===== src/rtl/oled_line_arbiter.sv =====
// -----------------------------------------------------------------------------
// oled_line_arbiter
//
// Shares one OLED text controller among NREQ line sources. Each source asks
// for a complete 16-character line on one of 4 rows. The arbiter grants
// round-robin and latches the granted row and text. It then streams 16
// character writes, issues one display update (never a clear), waits for the
// update to finish, and pulses ack to the served source.
//
// Optional build macro: OLED_LINE_ARB_DIFF_EN
//   When defined, a per-row shadow of the last completed line is kept.
//   Columns that already show the requested character are skipped, and a
//   line with no changes completes without any write or update.
//
// Ports
//   clk, rst          system clock, synchronous active-high reset
//   en                display available; gates new grants only
//   req[NREQ]         request levels, held until the matching ack
//   req_row[2*NREQ]   row per requester, slice [2i+1:2i]
//   req_text[128*NREQ] line per requester, slice [128i+127:128i], MS byte = col 0
//   ack[NREQ]         one-cycle completion pulse to the served requester
//   busy              high from grant through the ack cycle
//   grant_id          current / last granted requester
//   write_start       one-cycle character write strobe
//   write_ascii_data  character code
//   write_base_addr   {row, col, 3'b000}
//   write_ready       controller ready for a character write
//   update_start      one-cycle display update strobe
//   update_clear      always 0
//   update_ready      controller ready for an update
// -----------------------------------------------------------------------------
module oled_line_arbiter #(
    parameter int NREQ  = 2,
    parameter int IDX_W = 2
) (
    input  logic                   clk,
    input  logic                   rst,
    input  logic                   en,
    input  logic [NREQ-1:0]        req,
    input  logic [2*NREQ-1:0]      req_row,
    input  logic [128*NREQ-1:0]    req_text,
    output logic [NREQ-1:0]        ack,
    output logic                   busy,
    output logic [IDX_W-1:0]       grant_id,
    output logic                   write_start,
    output logic [7:0]             write_ascii_data,
    output logic [8:0]             write_base_addr,
    input  logic                   write_ready,
    output logic                   update_start,
    output logic                   update_clear,
    input  logic                   update_ready
);

    typedef enum logic [2:0] {
        S_IDLE,
        S_WR_START,
        S_WR_HOLD,
        S_WR_WAIT,
        S_UPD_START,
        S_UPD_HOLD,
        S_UPD_WAIT,
        S_ACK
    } state_t;

    state_t             r_state;
    logic [IDX_W-1:0]   r_last;
    logic [IDX_W-1:0]   r_grant_id;
    logic [3:0]         r_col;
    logic [1:0]         r_row;
    logic [127:0]       r_text;
    logic [NREQ-1:0]    r_ack;
    logic               r_busy;
    logic               r_write_start;
    logic [7:0]         r_wdata;
    logic [8:0]         r_waddr;
    logic               r_update_start;

    logic [IDX_W:0]     w_pick_res;
    logic               w_any;
    logic [IDX_W-1:0]   w_pick;
    logic               w_grant;
    logic [1:0]         w_sel_row;
    logic [127:0]       w_sel_text;
    logic [7:0]         w_char;
    logic [NREQ-1:0]    w_ack_onehot;

    // Round-robin search: scanning from the farthest candidate to the nearest
    // lets the requester closest after 'last' overwrite any earlier hit.
    function automatic logic [IDX_W:0] rr_pick(input logic [NREQ-1:0] r,
                                               input logic [IDX_W-1:0] last);
        logic [IDX_W:0]  res;
        logic [NREQ-1:0] sh;
        int              idx;
        res = '0;
        for (int k = NREQ; k >= 1; k--) begin
            idx = (int'(last) + k) % NREQ;
            sh  = r >> idx;
            if (sh[0]) res = {1'b1, IDX_W'(idx)};
        end
        return res;
    endfunction

    assign w_pick_res = rr_pick(req, r_last);
    assign w_any      = w_pick_res[IDX_W];
    assign w_pick     = w_pick_res[IDX_W-1:0];
    assign w_grant    = (r_state == S_IDLE) && en && w_any;

    always_comb begin
        w_sel_row  = '0;
        w_sel_text = '0;
        for (int i = 0; i < NREQ; i++) begin
            if (w_pick == IDX_W'(i)) begin
                w_sel_row  = req_row[i*2 +: 2];
                w_sel_text = req_text[i*128 +: 128];
            end
        end
    end

    // Column 0 is the most significant byte, so column c sits at bit (15-c)*8.
    assign w_char       = r_text[{~r_col, 3'b000} +: 8];
    assign w_ack_onehot = NREQ'(1) << r_grant_id;

`ifdef OLED_LINE_ARB_DIFF_EN
    logic [127:0] r_shadow [4];
    logic [3:0]   r_row_vld;
    logic         r_dirty;
    logic [127:0] w_shadow_line;
    logic [7:0]   w_shadow_char;
    logic         w_skip;

    assign w_shadow_line = r_shadow[r_row];
    assign w_shadow_char = w_shadow_line[{~r_col, 3'b000} +: 8];
    assign w_skip        = r_row_vld[r_row] && (w_shadow_char == w_char);

    // The shadow holds what the panel shows once a line completes.
    always_ff @(posedge clk) begin
        if (r_state == S_ACK) r_shadow[r_row] <= r_text;
    end
`endif

    // Latched line: captured at grant, ignored changes on the inputs afterwards.
    always_ff @(posedge clk) begin
        if (w_grant) begin
            r_row  <= w_sel_row;
            r_text <= w_sel_text;
        end
    end

    always_ff @(posedge clk) begin
        if (rst) begin
            r_state        <= S_IDLE;
            r_last         <= IDX_W'(NREQ - 1);
            r_grant_id     <= '0;
            r_col          <= '0;
            r_ack          <= '0;
            r_busy         <= 1'b0;
            r_write_start  <= 1'b0;
            r_wdata        <= '0;
            r_waddr        <= '0;
            r_update_start <= 1'b0;
`ifdef OLED_LINE_ARB_DIFF_EN
            r_row_vld      <= '0;
            r_dirty        <= 1'b0;
`endif
        end else begin
            r_write_start  <= 1'b0;
            r_update_start <= 1'b0;
            r_ack          <= '0;

            case (r_state)
                S_IDLE: begin
                    if (w_grant) begin
                        r_grant_id <= w_pick;
                        r_last     <= w_pick;
                        r_busy     <= 1'b1;
                        r_col      <= '0;
`ifdef OLED_LINE_ARB_DIFF_EN
                        r_dirty    <= 1'b0;
`endif
                        r_state    <= S_WR_START;
                    end
                end

                S_WR_START: begin
`ifdef OLED_LINE_ARB_DIFF_EN
                    // Unchanged characters cost one cycle each and need no
                    // controller handshake.
                    if (w_skip) begin
                        if (r_col == 4'd15) begin
                            if (r_dirty) begin
                                r_state <= S_UPD_START;
                            end else begin
                                r_ack   <= w_ack_onehot;
                                r_state <= S_ACK;
                            end
                        end else begin
                            r_col <= r_col + 4'd1;
                        end
                    end else
`endif
                    if (write_ready) begin
                        r_write_start <= 1'b1;
                        r_wdata       <= w_char;
                        r_waddr       <= {r_row, r_col, 3'b000};
`ifdef OLED_LINE_ARB_DIFF_EN
                        r_dirty       <= 1'b1;
`endif
                        r_state       <= S_WR_HOLD;
                    end
                end

                // Give the controller a cycle to drop write_ready.
                S_WR_HOLD: r_state <= S_WR_WAIT;

                S_WR_WAIT: begin
                    if (write_ready) begin
                        if (r_col == 4'd15) begin
                            r_state <= S_UPD_START;
                        end else begin
                            r_col   <= r_col + 4'd1;
                            r_state <= S_WR_START;
                        end
                    end
                end

                S_UPD_START: begin
                    if (update_ready) begin
                        r_update_start <= 1'b1;
                        r_state        <= S_UPD_HOLD;
                    end
                end

                S_UPD_HOLD: r_state <= S_UPD_WAIT;

                S_UPD_WAIT: begin
                    if (update_ready) begin
                        r_ack   <= w_ack_onehot;
                        r_state <= S_ACK;
                    end
                end

                S_ACK: begin
                    r_busy  <= 1'b0;
`ifdef OLED_LINE_ARB_DIFF_EN
                    r_row_vld[r_row] <= 1'b1;
`endif
                    r_state <= S_IDLE;
                end

                default: r_state <= S_IDLE;
            endcase
        end
    end

    assign ack              = r_ack;
    assign busy             = r_busy;
    assign grant_id         = r_grant_id;
    assign write_start      = r_write_start;
    assign write_ascii_data = r_wdata;
    assign write_base_addr  = r_waddr;
    assign update_start     = r_update_start;
    assign update_clear     = 1'b0;

endmodule


===== config.mk =====
export PLATFORM = ihp-sg13g2
export DESIGN_NAME = oled_line_arbiter
export DESIGN_NICKNAME = d
export VERILOG_FILES = /design/src/rtl/oled_line_arbiter.sv
export SDC_FILE = /design/constraint.sdc
export NUM_CORES = 1
export LEC_CHECK = 0
export BUFFER_PORTS_ARGS = -buffer_cell sg13g2_buf_2
export CAP_MARGIN = 20
export CORE_ASPECT_RATIO = 1.5
export CORE_MARGIN = 18
export CORE_UTILIZATION = 40
export CTS_CLUSTER_SIZE = 6
export DETAILED_ROUTE_END_ITERATION = 10
export PLACE_DENSITY = 0.68
export REMOVE_ABC_BUFFERS = 1
export SLEW_MARGIN = 20
export SYNTH_ARGS = -nofsm -noshare
export SYNTH_HDL_FRONTEND = slang
export SYNTH_SLANG_ARGS = --single-unit

===== constraint.sdc =====
create_clock -name clk -period 1.85 [get_ports clk]
set_input_delay 0.185 -clock clk [delete_from_list [all_inputs] [get_ports clk]]
set_output_delay 0.185 -clock clk [all_outputs]
set_load 0.05 [all_outputs]

==> impl_metrics.csv <==
group,metric,value,unit
placement,dpl.hpwl,30900,um
clock_network,insertion_delay,370,ps
critical_path,worstPathCellList,"buf_1 > buf_2 > mux4_1 > mux4_1 > nand2_1 > a21oi_1",
critical_path,rr_worst_depth,6,
drt,metal4_length,1060,um
critical_path,crit_top_cell,"mux4_1",
power_and_ir_drop,p_switching,2.13,mW
finish,fin_area,21500,um^2
drt,metal2_length,21300,um
run_status,status,"complete, but fails checks",
sta,fin_setup_tns,0,ps
finish,mostFrequentLayoutCells,"buf_2 (305), dfrbpq_1 (158), tiehi (158), nand2_1 (156), a21oi_1 (154)",
sta,hold_violations,0,
job,max-cap-violations,0,
finish,diodes,0,
floorplan,initial_core_util,40.5,%
drt,drt_wl_total,37400,um
power_and_ir_drop,power.share.sequential,53.4,%
logic_synthesis,yosysWarningCount,1,
critical_path,cpMaxStageDelayCell,"mux4_1",
logic_synthesis,ys_seq_elements,158,
clock_network,cts_buffers,49,
critical_path,path_buf_inv,2,
drt,first_iter_violations,406,
placement,dp_cells,1446,
global_route,grt_usage,8.72,%
finish,layoutNonFillerInstCount,1522,
clock_network,cts_root_buf,"buf_8",
sta,finalCritPeriodShare,75.5,%
critical_path,cp.required,2090,ps
critical_path,crit_cells,6,
sta,drv_slew,0,
placement,post_dp_cell_area,19600,um^2
logic_synthesis,syn_inst,954,
clock_network,clk_pin_slew,30,ps
global_route,antenna_found_initial,0,
floorplan,die_w,199,um
clock_network,cts_resized,0,
drt,viasPerCell,5.16,
drt,dr_total_vias,7848,
power_and_ir_drop,p_leak,1250,nW
logic_synthesis,syn_area,15900,um^2
logic_synthesis,ys_dominant_reg_cell,"dfrbpq_1",
critical_path,path_class,"reg2reg",
sta,final.min_clock_period,1400,ps
drt,drt-pass1-iter-count,4,
drt,maxUsedRoutingLayer,"Metal4",
finish,fin_util,54.7,%
sta,max_freq,716,MHz
sta,grt_setup_unrepaired,"no",
logic_synthesis,synth_area_per_cell,16.7,um^2
power_and_ir_drop,intPower,8.80,mW
sta,worst_slack,454,ps
power_and_ir_drop,p_per_area,508,nW/um^2
global_route,globalRoute.totalOverflow,0,
sta,whs,27.9,ps
global_route,grt_max_degree,17,
worst_hold_path,hold_depth,3,
placement,post-place-ws,446,ps
clock_network,clock_sinks,158,
floorplan,die-area,55800,um^2
worst_hold_path,worst_hold_path_type,"in2reg",
finish,layout.nets,1789,
floorplan,nWellTaps,0,
sta,drv_fanout,1,
floorplan,rows,64,
critical_path,endpoint_kind,"register",
power_and_ir_drop,total_power,10.9,mW
critical_path,crit_family,"multiplexers",
clock_network,clk_path_buf_depth,3,
finish,n_fill_cell,2229,
power_and_ir_drop,power_frac_clock,34.1,%
drt,wl_per_cell,24.6,um
sta,maxSlewHeadroom,83.8,%
floorplan,core_region_area,39400,um^2
critical_path,path_max_fanout,8,
global_route,grt_pass1_vias,8024,
power_and_ir_drop,comb_power_share,12.6,%
global_route,grt_pass1_wl,55300,um
critical_path,cpPeakStageDelay,290,ps
drt,ant_nets,0,
sta,tightest_slew,405,ps
sta,setup_viol,0,
power_and_ir_drop,swShare,19.5,%
drt,drc,0,
floorplan,boundaryPins,292,
placement,io_buffers,286,
finish,layout-drive-gt1-share,23.8,%
run_status,violations,"fanout limit",
critical_path,startpoint_type,"register",
finish,multi_input_area,7010,um^2
floorplan,die_h,280,um
finish,syn2layout_area_growth,35.1,%
power_and_ir_drop,irDropWorstVdd,0.00623,V
placement,place_congestion,0.546,
clock_network,cts_tree,"done",
clock_network,h-tree-depth,5,
sta,finalClockSkew,16.4,ps
critical_path,worstPathArrival,1640,ps
logic_synthesis,yosysSeqAreaShare,48.6,%
finish,regArea,7740,um^2
logic_synthesis,synthDistinctLibCells,36,
finish,final_common_cell,"buf_2",
drt,metal3WireLength,15000,um
## worst reg2reg max path: stages, from the launching register on
cell      delay, ps
dfrbpq_1        230
buf_1           180
buf_2           250
mux4_1          290
mux4_1          210
nand2_1          50
a21oi_1          50
## power groups by stage
stage | Combinational (mW) | Sequential (mW) | Clock (mW)
final | 1.37 | 5.83 | 3.72
after global routing | 1.54 | 5.89 | 3.95
after CTS | 1.35 | 5.84 | 3.77
after detailed placement | 1.34 | 5.88 | 0
after global placement | 1.29 | 5.86 | 0
after floorplan | 1.05 | 5.80 | 0
## registers in the layout, summed over array words and instances (netlist names)
name              flops
r_last                1
update_start          1
write_ascii_data      8
r_row                 2
r_state               3
r_text              128
r_col                 4
ack                   2
write_start           1
grant_id              1
write_base_addr       6
busy                  1
## area by class of cell
class                           instances  area share, %
Timing Repair Buffer                  444           18.7
Multi-Input combinational cell        698           32.6
Sequential cell                       158           36.0
Clock inverter                          2         0.0506
Clock buffer                           49           6.99
Inverter                                8          0.211
Tie cell                              163           5.50
## logic make-up after synthesis
logic type	synth area share (%)
simple gates	18.4
compound gates	17.5
flops	48.6
buf+inv	7.31
mux	7.83
xor+xnor	0.273
other cells	0.0911
## per-layer routing
metal	global-route usage (%)	vias up
Metal3	12.5	104
Metal2	23.3	3344
Metal4	0.206	0
Metal5	0	-
Metal1	-	4400
## cells in the mapped netlist (2+ instances only)
| library cell | n | area share (%) |
|---|---|---|
| a22oi_1 | 6 | 0.41 |
| nor2_1 | 20 | 0.91 |
| nor4_1 | 5 | 0.34 |
| nand3b_1 | 5 | 0.40 |
| nor3_1 | 11 | 0.63 |
| a21oi_1 | 154 | 8.8 |
| buf_8 | 9 | 1.3 |
| mux2_1 | 10 | 1.1 |
| and2_1 | 7 | 0.40 |
| nand4_1 | 3 | 0.20 |
| buf_1 | 16 | 0.73 |
| nor2_2 | 2 | 0.14 |
| nand2_1 | 156 | 7.1 |
| dfrbpq_1 | 158 | 49 |
| a221oi_1 | 2 | 0.18 |
| nand2b_1 | 3 | 0.17 |
| nor2b_1 | 134 | 7.6 |
| mux4_1 | 28 | 6.7 |
| buf_16 | 2 | 0.57 |
| inv_1 | 7 | 0.24 |
| xnor2_1 | 2 | 0.18 |
| buf_2 | 34 | 1.9 |
| nand3_1 | 2 | 0.11 |
| buf_4 | 27 | 2.5 |
| o21ai_1 | 140 | 8.0 |
## timing repair
action / CTS / global route
hold endpoints to repair: 9 / 16
hold buffers: 9 / 16
setup buffers: 0 / 0
setup endpoints to repair: 0 / 0
## final timing paths
kind,slack [ps],end,startpoint
setup / recovery,450,write_ascii_data[3]$_SDFFE_PP0P_,r_col[2]$_SDFFE_PP0P_
hold reg to reg,280,r_text[127]$_DFFE_PP_,r_text[127]$_DFFE_PP_
hold / removal,30,r_text[34]$_DFFE_PP_,req_text[162]
setup reg to reg,450,write_ascii_data[3]$_SDFFE_PP0P_,r_col[2]$_SDFFE_PP0P_
Note: power is estimated with default switching activity, not from simulation.
